**src/rtl/gf2m_pkg.sv**
```systemverilog
// rtl/gf2m_pkg.sv - shared encodings and defaults for the GF(2^m) XOR accumulator
package gf2m_pkg;

  localparam int GF_WIDTH_DEFAULT = 136;
  localparam int GF_DIGIT_DEFAULT = 34;

  typedef enum logic [1:0] {
    GF_ADD  = 2'b00,
    GF_ACC  = 2'b01,
    GF_LOAD = 2'b10,
    GF_CLR  = 2'b11
  } gf_mode_e;

  typedef enum logic [1:0] {
    S_IDLE = 2'b00,
    S_RUN  = 2'b01,
    S_DONE = 2'b10
  } gf_state_e;

  // Digit counter width; a single-digit operation still keeps a 1-bit counter.
  function automatic int gf_cnt_w(input int ndig);
    return (ndig > 1) ? $clog2(ndig) : 1;
  endfunction

endpackage

```
**src/rtl/gf2m_xor_acc_if.sv**
```systemverilog
// rtl/gf2m_xor_acc_if.sv - command/result handshake bundle for gf2m_xor_acc
interface gf2m_xor_acc_if import gf2m_pkg::*; #(
  parameter int WIDTH = GF_WIDTH_DEFAULT
) ();

  logic             in_valid;
  logic             in_ready;
  logic [1:0]       mode;
  logic [WIDTH-1:0] a;
  logic [WIDTH-1:0] b;
  logic             out_valid;
  logic             out_ready;
  logic [WIDTH-1:0] c;
  logic             busy;

  modport master (
    output in_valid, mode, a, b, out_ready,
    input  in_ready, out_valid, c, busy
  );

  modport slave (
    input  in_valid, mode, a, b, out_ready,
    output in_ready, out_valid, c, busy
  );

endinterface

```
**src/rtl/gf2m_digit_xor.sv**
```systemverilog
// rtl/gf2m_digit_xor.sv - one DIGIT-wide GF(2) addition slice
module gf2m_digit_xor #(
  parameter int DIGIT = 34
) (
  input  logic [DIGIT-1:0] a_i,
  input  logic [DIGIT-1:0] b_i,
  input  logic [DIGIT-1:0] acc_i,
  input  logic             sel_i,
  output logic [DIGIT-1:0] y_o
);

  // sel_i picks the accumulator as second operand (ACC), otherwise operand B (ADD).
  assign y_o = a_i ^ (sel_i ? acc_i : b_i);

endmodule

```
**src/rtl/gf2m_xor_acc.sv**
```systemverilog
// rtl/gf2m_xor_acc.sv - digit-serial GF(2^m) adder / accumulator with valid/ready handshakes
module gf2m_xor_acc import gf2m_pkg::*; #(
  parameter int WIDTH = GF_WIDTH_DEFAULT,
  parameter int DIGIT = GF_DIGIT_DEFAULT
) (
  input  logic          clk,
  input  logic          rst,
  gf2m_xor_acc_if.slave bus
);

  localparam int NDIG = WIDTH / DIGIT;
  localparam int CW   = gf_cnt_w(NDIG);

  generate
    if ((WIDTH % DIGIT) != 0) begin : g_bad_digit
      $error("gf2m_xor_acc: WIDTH must be a multiple of DIGIT");
    end
  endgenerate

  // Words are viewed as NDIG digits so the RUN loop can index a digit directly.
  typedef logic [NDIG-1:0][DIGIT-1:0] word_t;

  gf_state_e       state_q, state_d;
  logic [CW-1:0]   cnt_q, cnt_d;
  gf_mode_e        mode_q, mode_d;
  word_t           a_q, a_d;
  word_t           b_q, b_d;
  word_t           acc_q, acc_d;
  word_t           c_q, c_d;
  logic [DIGIT-1:0] dig_y;
  logic            last_dig;

  assign last_dig = (cnt_q == CW'(NDIG - 1));

  gf2m_digit_xor #(.DIGIT(DIGIT)) u_digit_xor (
    .a_i   (a_q[cnt_q]),
    .b_i   (b_q[cnt_q]),
    .acc_i (acc_q[cnt_q]),
    .sel_i (mode_q == GF_ACC),
    .y_o   (dig_y)
  );

  // State and datapath registers; reset drops any in-flight operation.
  always_ff @(posedge clk or posedge rst) begin
    if (rst) begin
      state_q <= S_IDLE;
      cnt_q   <= '0;
      mode_q  <= GF_ADD;
      a_q     <= '0;
      b_q     <= '0;
      acc_q   <= '0;
      c_q     <= '0;
    end else begin
      state_q <= state_d;
      cnt_q   <= cnt_d;
      mode_q  <= mode_d;
      a_q     <= a_d;
      b_q     <= b_d;
      acc_q   <= acc_d;
      c_q     <= c_d;
    end
  end

  // Next-state logic: accept in IDLE, one digit per RUN edge, hold result in DONE.
  always_comb begin
    state_d = state_q;
    cnt_d   = cnt_q;
    mode_d  = mode_q;
    a_d     = a_q;
    b_d     = b_q;
    acc_d   = acc_q;
    c_d     = c_q;
    case (state_q)
      S_IDLE: begin
        if (bus.in_valid) begin
          mode_d = gf_mode_e'(bus.mode);
          a_d    = bus.a;
          b_d    = bus.b;
          cnt_d  = '0;
          case (gf_mode_e'(bus.mode))
            GF_ADD, GF_ACC: state_d = S_RUN;
            GF_LOAD: begin
              acc_d   = bus.a;
              c_d     = bus.a;
              state_d = S_DONE;
            end
            default: begin
              acc_d   = '0;
              c_d     = '0;
              state_d = S_DONE;
            end
          endcase
        end
      end
      S_RUN: begin
        c_d[cnt_q] = dig_y;
        if (mode_q == GF_ACC) begin
          acc_d[cnt_q] = dig_y;
        end
        if (last_dig) begin
          cnt_d   = '0;
          state_d = S_DONE;
        end else begin
          cnt_d = cnt_q + CW'(1);
        end
      end
      S_DONE: begin
        if (bus.out_ready) begin
          state_d = S_IDLE;
        end
      end
      default: begin
        state_d = S_IDLE;
        cnt_d   = '0;
      end
    endcase
  end

  assign bus.in_ready  = (state_q == S_IDLE);
  assign bus.out_valid = (state_q == S_DONE);
  assign bus.busy      = (state_q == S_RUN) || (state_q == S_DONE);
  assign bus.c         = c_q;

endmodule
```
**src/flat_wrapper.sv**
```systemverilog
// flat-port wrapper written by rule: the top's interface ports become plain ports
module gf2m_xor_acc_flat import gf2m_pkg::*;
#(
  parameter int WIDTH = GF_WIDTH_DEFAULT,
  parameter int DIGIT = GF_DIGIT_DEFAULT
)
  (clk, rst, bus_in_valid, bus_mode, bus_a, bus_b, bus_out_ready, bus_in_ready, bus_out_valid, bus_c, bus_busy);
  gf2m_xor_acc_if #(.WIDTH(WIDTH)) bus_i ();
  input  logic clk;
  input  logic rst;
  input wire logic [$bits(bus_i.in_valid)-1:0] bus_in_valid;
  input wire logic [$bits(bus_i.mode)-1:0] bus_mode;
  input wire logic [$bits(bus_i.a)-1:0] bus_a;
  input wire logic [$bits(bus_i.b)-1:0] bus_b;
  input wire logic [$bits(bus_i.out_ready)-1:0] bus_out_ready;
  output wire logic [$bits(bus_i.in_ready)-1:0] bus_in_ready;
  output wire logic [$bits(bus_i.out_valid)-1:0] bus_out_valid;
  output wire logic [$bits(bus_i.c)-1:0] bus_c;
  output wire logic [$bits(bus_i.busy)-1:0] bus_busy;
  assign bus_i.in_valid = bus_in_valid;
  assign bus_i.mode = bus_mode;
  assign bus_i.a = bus_a;
  assign bus_i.b = bus_b;
  assign bus_i.out_ready = bus_out_ready;
  assign bus_in_ready = bus_i.in_ready;
  assign bus_out_valid = bus_i.out_valid;
  assign bus_c = bus_i.c;
  assign bus_busy = bus_i.busy;
  gf2m_xor_acc #(.WIDTH(WIDTH), .DIGIT(DIGIT)) u_core (.clk(clk), .rst(rst), .bus(bus_i));
endmodule
```
**config.mk**
```make
export PLATFORM = asap7
export DESIGN_NAME = gf2m_xor_acc_flat
export DESIGN_NICKNAME = d
export VERILOG_FILES = /design/src/rtl/gf2m_pkg.sv /design/src/rtl/gf2m_xor_acc_if.sv /design/src/rtl/gf2m_digit_xor.sv /design/src/rtl/gf2m_xor_acc.sv /design/src/flat_wrapper.sv
export SDC_FILE = /design/constraint.sdc
export NUM_CORES = 1
export LEC_CHECK = 0
export BUFFER_PORTS_ARGS = -buffer_cell BUFx4_ASAP7_75t_R
export CAP_MARGIN = 25
export CORE_AREA = 1.5 1.5 34.2 34.4
export CORNER = WC
export CTS_CLUSTER_DIAMETER = 8
export DETAILED_ROUTE_END_ITERATION = 8
export DIE_AREA = 0 0 35.7 35.9
export PLACE_DENSITY = 0.76
export SETUP_SLACK_MARGIN = 30.0
export SLEW_MARGIN = 30
export SYNTH_ARGS = -nofsm -noshare
export SYNTH_HDL_FRONTEND = slang
export SYNTH_SLANG_ARGS = --single-unit
```
**constraint.sdc**
```tcl
# times in ps, capacitances in fF
create_clock -name clk -period 3480 [get_ports clk]
set_clock_uncertainty 20 [all_clocks]
set_input_delay 696 -clock clk [delete_from_list [all_inputs] [get_ports clk]]
set_output_delay 696 -clock clk [all_outputs]
set_load 2 [all_outputs]
```
Word-level counts from Yosys, hierarchy flattened. Cells that the tools add are included.

ROM bits: 0. Register bits: 550. Bits in latches: 0. Memories kept: 0. RAM bits: 0. Bits of input ports: 278.

Multipliers: 0. Div/mod/pow operators: 0. Reduce and logical (&&, ||, !) cells: 11. Add/sub/neg operators: 1. Muxes and demuxes: 24. Shifts and indexed selects: 0. Equality and inequality tests: 11. Order comparisons: 2. Bitwise operators: 2.

Operators by type and width (number): 136-bit one-hot mux with 2 select lines (3); 136-bit bitwise mux (2); 136-bit two-way mux (2); 34-bit binary-select mux with 2-bit select (3); 34-bit two-way mux (5); 34-bit demux with 2-bit select (1); 34-bit bitwise XOR (1); 2-bit two-way mux (6); 2-bit one-hot mux with 3 select lines (2); 2-bit != test, second input constant (4); 2-bit by 1-bit == test with 1-bit output, second input constant (3); 2-bit == test, second input constant (3); 3-bit AND reduction (2); 2-bit logical NOT (2); 2-bit AND reduction (2); 4-bit AND reduction (1); 2-bit by 3-bit < comparator with 1-bit output, second input constant (1); 2-bit by 1-bit adder with 2-bit output, second input constant (1); 2-bit by 1-bit greater-or-equal comparator with 1-bit output, second input constant (1); 2-bit by 1-bit != test with 1-bit output, second input constant (1); 2-bit nonzero test (1); 2-bit OR reduction (1); 1-bit logical AND (1); 1-bit logical OR (1); 1-bit NOT (1).

Logic depth before layout (Yosys ltp). Gate-level depths: netlist (run 1).

Depth in word-level cells: 7. Gate-level depth with buffers: 9. Depth with buffers taken out: 6.

Cells and area by module. From an unflattened synthesis (run 1), not the netlist that was laid out.

Cell total of the unflattened synthesis: 3038. Area total of the unflattened synthesis: 437.021 um^2.

Modules (own cells, without submodules): gf2m_xor_acc (seq. area each 208.494 um^2, cells each 2929, times used 1, area each 424.701 um^2); gf2m_digit_xor (seq. area each 0.000 um^2, cells each 109, times used 1, area each 12.320 um^2).

Least setup slack after synthesis (run 1). No wires, ideal clock.

Path kind: input-to-reg. Start point: input bus_in_valid. End point: register u_core.acc_q[103] (netlist bit). Stages: 8. Arrival: 998.8 ps. Path slack: 2421.9 ps. Path buffers: 4. Library setup time: 39.3 ps. Path through: AND4x1 > BUFx3 > NOR2x1 > AO21x1 > BUFx2 > BUFx3 > BUFx6f > AOI22x1.

Word-level cells in the longest chain between the ends: 2.

Ends and longest elaborated chain: from (decl) (RTL line flat_wrapper.sv:11) `input wire logic [$bits(bus_i.in_valid)-1:0] bus_in_valid;`; 2-bit != test (no source line); 4-bit AND reduction (no source line); to (signal assigned) (RTL line gf2m_xor_acc.sv:51) `acc_q <= '0;`; to (signal assigned) (RTL line gf2m_xor_acc.sv:59) `acc_q <= acc_d;`; to (decl) (RTL line gf2m_xor_acc.sv:28) `word_t acc_q, acc_d;`.

Every way passes these cells. A chain may end at the register's enable or synchronous reset.

Worst setup path in the final report (run 1).
Start point: input bus_mode[0]. End point: register u_core.acc_q[125] (netlist bit).

Word-level cells in the longest chain between the ends: 5.

Ends and longest elaborated chain: from (decl) (RTL line flat_wrapper.sv:12) `input wire logic [$bits(bus_i.mode)-1:0] bus_mode;`; 2-bit by 1-bit == test with 1-bit output or 2-bit logical NOT (tied branches) (RTL line gf2m_xor_acc.sv:80) `case (gf_mode_e'(bus.mode))`; 2-bit OR reduction (RTL line gf2m_xor_acc.sv:80); 136-bit one-hot mux with 2 select lines (RTL line gf2m_xor_acc.sv:80); 136-bit two-way mux (RTL line gf2m_xor_acc.sv:75) `if (bus.in_valid) begin`; 136-bit one-hot mux with 2 select lines (RTL line gf2m_xor_acc.sv:73) `case (state_q)`.

Several ways; a longest one is shown, not always the timed one. The select of a mux whose other input is x is not followed.

==> results.md, run 1 <==
* Final TNS setup at 0 ps
* Router iterations before antenna repair at 4
* #FFs+latches synth at 550
* RSZ-0062 raised after global routing: no
* Final wirelength at 12200 microns
* Final worst path period need at 1353 ps
* Root buf cell: BUFx8
* Hold Crit Class: reg2reg
* CTS tree: done
* Post-Syn Area at 477 sq um
* Critical path capture point type: flip-flop
* Clk buf depth at 3
* I/O Buffers at 416
* Die Span Y at 35.9 microns
* Initial core utilization at 0.447
* Register area share after synthesis at 0.437
* Startpoint types: input port
* Syn Area/Cell at 0.154 sq um
* Crit path cell chain: BUFx4 -> INVx1 -> AND3x1 -> BUFx3 -> BUFx3 -> BUFx2 -> BUFx10 -> BUFx10 -> BUFx5 -> BUFx3 -> BUFx12f -> BUFx12 -> AOI21x1 -> AOI22x1
* Most common cell in the netlist: DFFASRHQNx1
* Synth cell types at 30
* Vias in the first global route at 30800
* Setup-failing EPs final at 0
* DIE AREA at 1280 sq um
* Synth Warn # at 1
* Rows at 121
* Total gr overflow at 0
* CP Class: in2reg
* Gr usage total at 0.110
* Fin nets at 4187
* Via count at 35500
* Pins Over Slew Limit at 0
* PD cells at 1710 nW/um^2
* Routability cong. at 0.565
* Post-synth top area share at 0.437
* Post-synth top cells: DFFASRHQNx1 (550), BUFx2 (290), INVx1 (278)
* Pleak at 5510 nW
* Ys async rst share at 1.00
* H-tree levels at 2
* Main synth FF type: DFFASRHQNx1
* DRC errors left at 0
* Largest net degree at the start of global routing at 114
* Max Cap Viol at 0
* Ant diodes at 0
* Area leader, netlist: DFFASRHQNx1
* Hold_ws at 60.1 ps
* DP HPWL at 8420 microns
* Crit Path Max Fanout at 53
* Total clock sinks at 550
* Run status: finished, final reports clean
* Clock transition at path regs at 22 ps
* Hold-fix buffers, CTS at 0
* Final period utilization at 0.389
* Post-CTS Setup Bufs at 0
* Core region area at 1070 sq um
* Cell mode on critical path: BUFx3
* Post_cts resized at 0
* Slew margin rel. at 0.236
* Fin. Hold Viols at 0
* Largest stage delay on the critical path at 101 ps
* DRT antenna net count at 0
* Synthesized instance count at 3104
* FILL cells at 5091
* CP arrival at 1436 ps
* Later-pin clock latency in the skew report at 150 ps
* TritonCTS Buffers at 45
* Share of cells above drive strength 1 at 0.317
* Area grow syn2layout at 20.0%
* Die X at 35.7 microns
* Critical path data required time at 3563 ps
* Fmax at 0.739 GHz
* 1st-iter DRT viols at 965
* Crit-path slowest cell: BUFx5
* Slew @ Worst Pin at 245 ps
* First-pass GRT wire length at 18100 microns
* Max IR drop VDD at 1020 uV
* WL per Instance at 2.87 microns
* Top Ports at 417
* Via/cell ratio at 8.36
* Synth area leaders: DFFASRHQNx1 (44%), AOI22x1 (8.1%), AOI21x1 (6.5%)
cell usage in the layout, fill, tap and decap left out, types with 2 or more instances in the layout:
| cell type | synthesis | final |
|---|---|---|
| INVx1 | 278 | 276 |
| AOI21x1 | 265 | 265 |
| INVx11 | 0 | 3 |
| OAI22x1 | 2 | 2 |
| OR5x1 | 264 | 264 |
| AND2x2 | 205 | 205 |
| BUFx2 | 290 | 10 |
| INVx8 | 0 | 5 |
| OR2x2 | 67 | 67 |
| NOR2x1 | 8 | 8 |
| BUFx10 | 0 | 13 |
| BUFx12f | 0 | 6 |
| AO211x2 | 67 | 67 |
| AND4x1 | 4 | 4 |
| OAI21x1 | 68 | 68 |
| AND3x1 | 7 | 7 |
| BUFx6f | 8 | 19 |
| INVx4 | 0 | 6 |
| BUFx16f | 0 | 70 |
| TIEHIx1 | 1 | 550 |
| BUFx4 | 0 | 416 |
| OA21x2 | 275 | 275 |
| NAND2x1 | 146 | 145 |
| OR3x1 | 7 | 7 |
| AOI221x1 | 66 | 66 |
| CKINVDCx5p33 | 0 | 6 |
| DFFASRHQNx1 | 550 | 550 |
| BUFx12 | 0 | 6 |
| BUFx3 | 22 | 22 |
| AOI22x1 | 264 | 264 |
| AO21x2 | 0 | 4 |
| BUFx8 | 0 | 7 |
| OA211x2 | 3 | 3 |
| CKINVDCx10 | 0 | 5 |
| BUFx5 | 0 | 24 |
| AO21x1 | 154 | 150 |
| CKINVDCx8 | 0 | 2 |
| OA31x2 | 2 | 2 |
| AOI211x1 | 67 | 67 |
| CKINVDCx6p67 | 0 | 2 |
final timing paths:
path,startpoint,endpoint,slack (ps),cells after the start
setup / recovery,bus_mode[0],u_core.acc_q[125],2127,14
hold / removal,u_core.acc_q[45],u_core.acc_q[45],60,1
setup reg to reg,u_core.state_q[1],u_core.acc_q[125],2357,14
hold reg to reg,u_core.acc_q[45],u_core.acc_q[45],60,1
max in group asynchronous,rst,u_core.a_q[24],2366,5
min in group asynchronous,rst,u_core.bus.c[76],573,2
flip-flops by register name (all words and copies together), names as in the netlist:
name and flops:
u_core.mode_q 2, u_core.cnt_q 2, u_core.b_q 136, u_core.acc_q 136
u_core.state_q 2, u_core.bus.c 136, u_core.a_q 136
cell families after synthesis:
group           synth area share
compound gates             0.337
simple gates               0.146
buf+inv                   0.0790
flops                      0.437
xor+xnor                0.000336
other cells            0.0000917
worst max-delay path: cells and delay by family:
kind	cells	cell delay, ps
simple gates	1	73
buf+inv	11	582
compound gates	2	44
layer usage:
metal,wire length (microns),GRT usage,vias to the layer above
M2,4180,0.266,20100
M7,0,0,-
M1,-,-,12400
M4,1800,0.0404,343
M3,5730,0.212,2676
M6,15,0,0
M5,451,0.0236,14
where the power goes:
group          internal, W  leakage (nW)  switching (W)  total [W]
registers         0.000268          1420      0.0000555   0.000325
clock network    0.0000810           421      0.0000689   0.000150
logic             0.000230          3660       0.000271   0.000505
area by class of cell:
| type | count | area, sq um | area share |
|---|---|---|---|
| Multi-Input combinational cell | 1943 | 231 | 0.403 |
| Inverter | 280 | 12.5 | 0.0219 |
| Tie cell | 550 | 24.1 | 0.0420 |
| Tap cell | 303 | 8.84 | 0.0154 |
| Sequential cell | 550 | 208 | 0.364 |
| Clock buffer | 54 | 15.6 | 0.0272 |
| Timing Repair Buffer | 539 | 64.4 | 0.113 |
| Clock inverter | 30 | 7.61 | 0.0133 |
through the flow:
| stage | std cells | total power [W] | setup WS, ps | cell area [sq um] | util |
|---|---|---|---|---|---|
| 2_1_floorplan | 3653 | 0.000723 | 58.9 | 501 | - |
| 3_3_place_gp | 4104 | 0.000799 | 1968 | 534 | 0.500 |
| 3_5_place_dp | 4124 | 0.000811 | 1996 | 538 | 0.504 |
| 4_1_cts | 4208 | 0.000961 | 2146 | 561 | 0.526 |
| 5_1_grt | 4249 | 0.00101 | 2123 | 572 | 0.536 |
| 6_report | 4249 | 0.000980 | 2127 | 572 | 0.536 |
No activity file was read; power rests on OpenSTA's default activity.
==> run 2: changes to the inputs <==
--- a/config.mk
+++ b/config.mk
@@ -12,7 +12,7 @@
 export CTS_CLUSTER_DIAMETER = 8
 export DETAILED_ROUTE_END_ITERATION = 8
 export DIE_AREA = 0 0 35.7 35.9
-export PLACE_DENSITY = 0.76
+export PLACE_DENSITY = 0.73
 export SETUP_SLACK_MARGIN = 30.0
 export SLEW_MARGIN = 30
 export SYNTH_ARGS = -nofsm -noshare
==> constraint.sdc (replaced) <==
# times in ps, capacitances in fF
create_clock -name clk -period 1325 [get_ports clk]
set_clock_uncertainty 20 [all_clocks]
set_input_delay 265 -clock clk [delete_from_list [all_inputs] [get_ports clk]]
set_output_delay 265 -clock clk [all_outputs]
set_load 2 [all_outputs]
==> run 2 against run 1 <==
  * Sequential share of layout area is 0.25 points lower
  * Total power grew to 2.6 times the previous value
  * Largest power group unchanged
  * Sequential power grew to 2.6 times the previous value
  * Critical path type is now reg2reg
==> results.md, run 2 (synthesis results as in run 1) <==
* Startpoint types: flip-flop (was input port)
* Max IR drop VDD at 2350 uV (was 1020 uV)
* Area grow syn2layout at 20.8% (was 20.0%)
* Routability cong. at 0.562 (was 0.565)
* Critical path data required time at 1405 ps (was 3563 ps)
* Slew @ Worst Pin at 225 ps (was 245 ps)
* Router iterations before antenna repair at 4 (unchanged)
* TritonCTS Buffers at 47 (was 45)
* Comb pwr share at 0.517 (was 0.515)
* Final wirelength at 12500 microns (was 12200 microns)
* CTS tree: done (unchanged)
* Top Metal Used: M6 (unchanged)
* Final TNS setup at 0 ps (unchanged)
* Hold Crit Depth at 1 (unchanged)
* Fin. Hold Viols at 0 (unchanged)
* Gr usage total at 0.112 (was 0.110)
* DR WL M4 at 1770 microns (was 1800 microns)
* I/O Buffers at 416 (unchanged)
* Hold-fix buffers, CTS at 0 (unchanged)
* Final std cells w/o fill at 4259 (was 4249)
* Net Sw Power at 0.00104 W (was 0.000395 W)
* Via count at 35900 (was 35500)
* Via/cell ratio at 8.44 (was 8.36)
* CP arrival at 991 ps (was 1436 ps)
* DP HPWL at 8480 microns (was 8420 microns)
* Vias in the first global route at 30800 (about the same)
* Hold Path Sink: u_core.acc_q[39] (was u_core.acc_q[45])
* Clock power share at 0.153 (about the same)
* Clock transition at path regs at 23 ps (was 22 ps)
* Initial core utilization at 0.447 (unchanged)
* Rows at 121 (unchanged)
* DIE AREA at 1280 sq um (unchanged)
* Pleak at 5600 nW (was 5510 nW)
* Largest net degree at the start of global routing at 108 (was 114)
* Critical path capture point type: flip-flop (unchanged)
* Worst reg2reg path endpoint: u_core.bus.c[62] (was u_core.acc_q[125])
* First-pass GRT wire length at 18400 microns (was 18100 microns)
* Later-pin clock latency in the skew report at 146 ps (was 150 ps)
* Final period utilization at 0.687
* Pins Over Slew Limit at 0 (unchanged)
* Crit path cell chain: BUFx5 -> INVx11 -> AND4x1 -> NOR2x1 -> BUFx5 -> BUFx2 -> BUFx6f -> BUFx6f -> AOI21x1 -> AOI22x1 (was BUFx4 -> INVx1 -> AND3x1 -> BUFx3 -> BUFx3 -> BUFx2 -> BUFx10 -> BUFx10 -> BUFx5 -> BUFx3 -> BUFx12f -> BUFx12 -> AOI21x1 -> AOI22x1)
* Fin nets at 4196 (was 4187)
* RR Startpoint: u_core.cnt_q[0] (was u_core.state_q[1])
* Share of cells above drive strength 1 at 0.319 (was 0.317)
* Hold Path Origin: u_core.acc_q[39] (was u_core.acc_q[45])
* Root buf cell: BUFx8 (unchanged)
* Hold Crit Class: reg2reg (unchanged)
* RSZ-0062 raised after global routing: no (unchanged)
* Ant diodes at 0 (unchanged)
* Max Cap Viol at 0 (unchanged)
* Top Ports at 417 (unchanged)
* Post_cts resized at 0 (unchanged)
* PD cells at 4490 nW/um^2 (was 1710 nW/um^2)
* Reg power frac at 0.330 (was 0.331)
* Total gr overflow at 0 (unchanged)
* Pint at 0.00154 W (was 0.000579 W)
* Die X at 35.7 microns (unchanged)
* Cells on worst reg2reg path at 10 (was 14)
* H-tree levels at 2 (unchanged)
* Core region area at 1070 sq um (unchanged)
* Most frequent cells in the layout: DFFASRHQNx1 (550), TIEHIx1 (550), BUFx4 (416) (unchanged)
* DRT antenna net count at 0 (unchanged)
* Crit Path Max Fanout at 70 (was 53)
* Slew margin rel. at 0.297 (was 0.236)
* Post-CTS Setup Bufs at 0 (unchanged)
* DRC errors left at 0 (unchanged)
* Die Span Y at 35.9 microns (unchanged)
* Crit path buf inv count at 6 (was 11)
* Top delay family on crit path: buffers and inverters (unchanged)
* Fmax at 1.10 GHz
* M3 Routed Length at 5820 microns (was 5730 microns)
* Placed cells at 4121 (was 4124)
* WL per Instance at 2.93 microns (was 2.87 microns)
* Largest stage delay on the critical path at 122 ps (was 101 ps)
* Hold_ws at 61.0 ps (was 60.1 ps)
* Total clock sinks at 550 (unchanged)
* CP Class: reg2reg (was in2reg)
* WP depth at 10 (was 14)
* Clk buf depth at 3 (unchanged)
* Wl on M2 at 4390 microns (was 4180 microns)
* Sw Share at 0.403 (about the same)
* R2r setup slk at 415 ps (was 2357 ps)
* Setup-failing EPs final at 0 (unchanged)
* Crit-path slowest cell: BUFx5 (unchanged)
* 1st-iter DRT viols at 862 (was 965)
* Final worst path period need at 910 ps
* Run status: finished, final reports clean (unchanged)
[run 2: cell count changes in the layout (fill, tap and decap cells not counted), moves of 4 or more]
cell | previous run | this run
BUFx12 | 6 | 2
INVx8 | 5 | 0
BUFx16f | 70 | 84
BUFx12f | 6 | 10
BUFx3 | 22 | 6
BUFx6f | 19 | 33
INVx5 | 1 | 5
[run 2: routing by layer]
| metal | GRT usage | vias up |
|---|---|---|
| M7 | 0 | - |
| M6 | 0 | 0 |
| M5 | 0.0287 | 12 |
| M4 | 0.0358 | 350 |
| M3 | 0.214 | 2749 |
| M2 | 0.276 | 20400 |
| M1 | - | 12400 |
[run 2: how the worst max path moves through the flow]
stage | start | endpoint | slack [ps]
detailed placement | bus_in_valid | u_core.bus.c[64] | 371
global route | u_core.cnt_q[0] | u_core.bus.c[64] | 393
global placement | bus_in_valid | u_core.bus.c[62] | 381
finish | u_core.cnt_q[0] | u_core.bus.c[62] | 415
CTS | u_core.cnt_q[0] | u_core.bus.c[64] | 454
floorplan | rst | u_core.a_q[0] | 155
[run 2: layout make-up]
type	instances	area (sq um)
fillers	5174	491
multi-input cells	1943	231
flip-flops and latches	550	208
repair buffers	546	68.6
tie cells	550	24.1
clock buffers	56	16.2
inverters	280	12.6
well taps	303	8.84
clock inverters	31	6.66
[run 2: per-stage QoR]
step / setup slack (ps) / util / total power [W] / instance area (sq um)
after global placement: 381 / 0.500 / 0.00210 / 534
after CTS: 454 / 0.526 / 0.00253 / 562
after floorplan: 155 / - / 0.00188 / 501
after global routing: 393 / 0.540 / 0.00268 / 576
after detailed placement: 371 / 0.505 / 0.00213 / 539
final: 415 / 0.540 / 0.00259 / 576
[run 2: power by group through the flow]
stage          Sequential, W  Clock (W)  Combinational, W
2_1_floorplan       0.000835          0           0.00104
3_3_place_gp        0.000856          0           0.00124
3_5_place_dp        0.000857          0           0.00128
4_1_cts             0.000851   0.000400           0.00128
5_1_grt             0.000864   0.000414           0.00140
6_report            0.000853   0.000397           0.00134
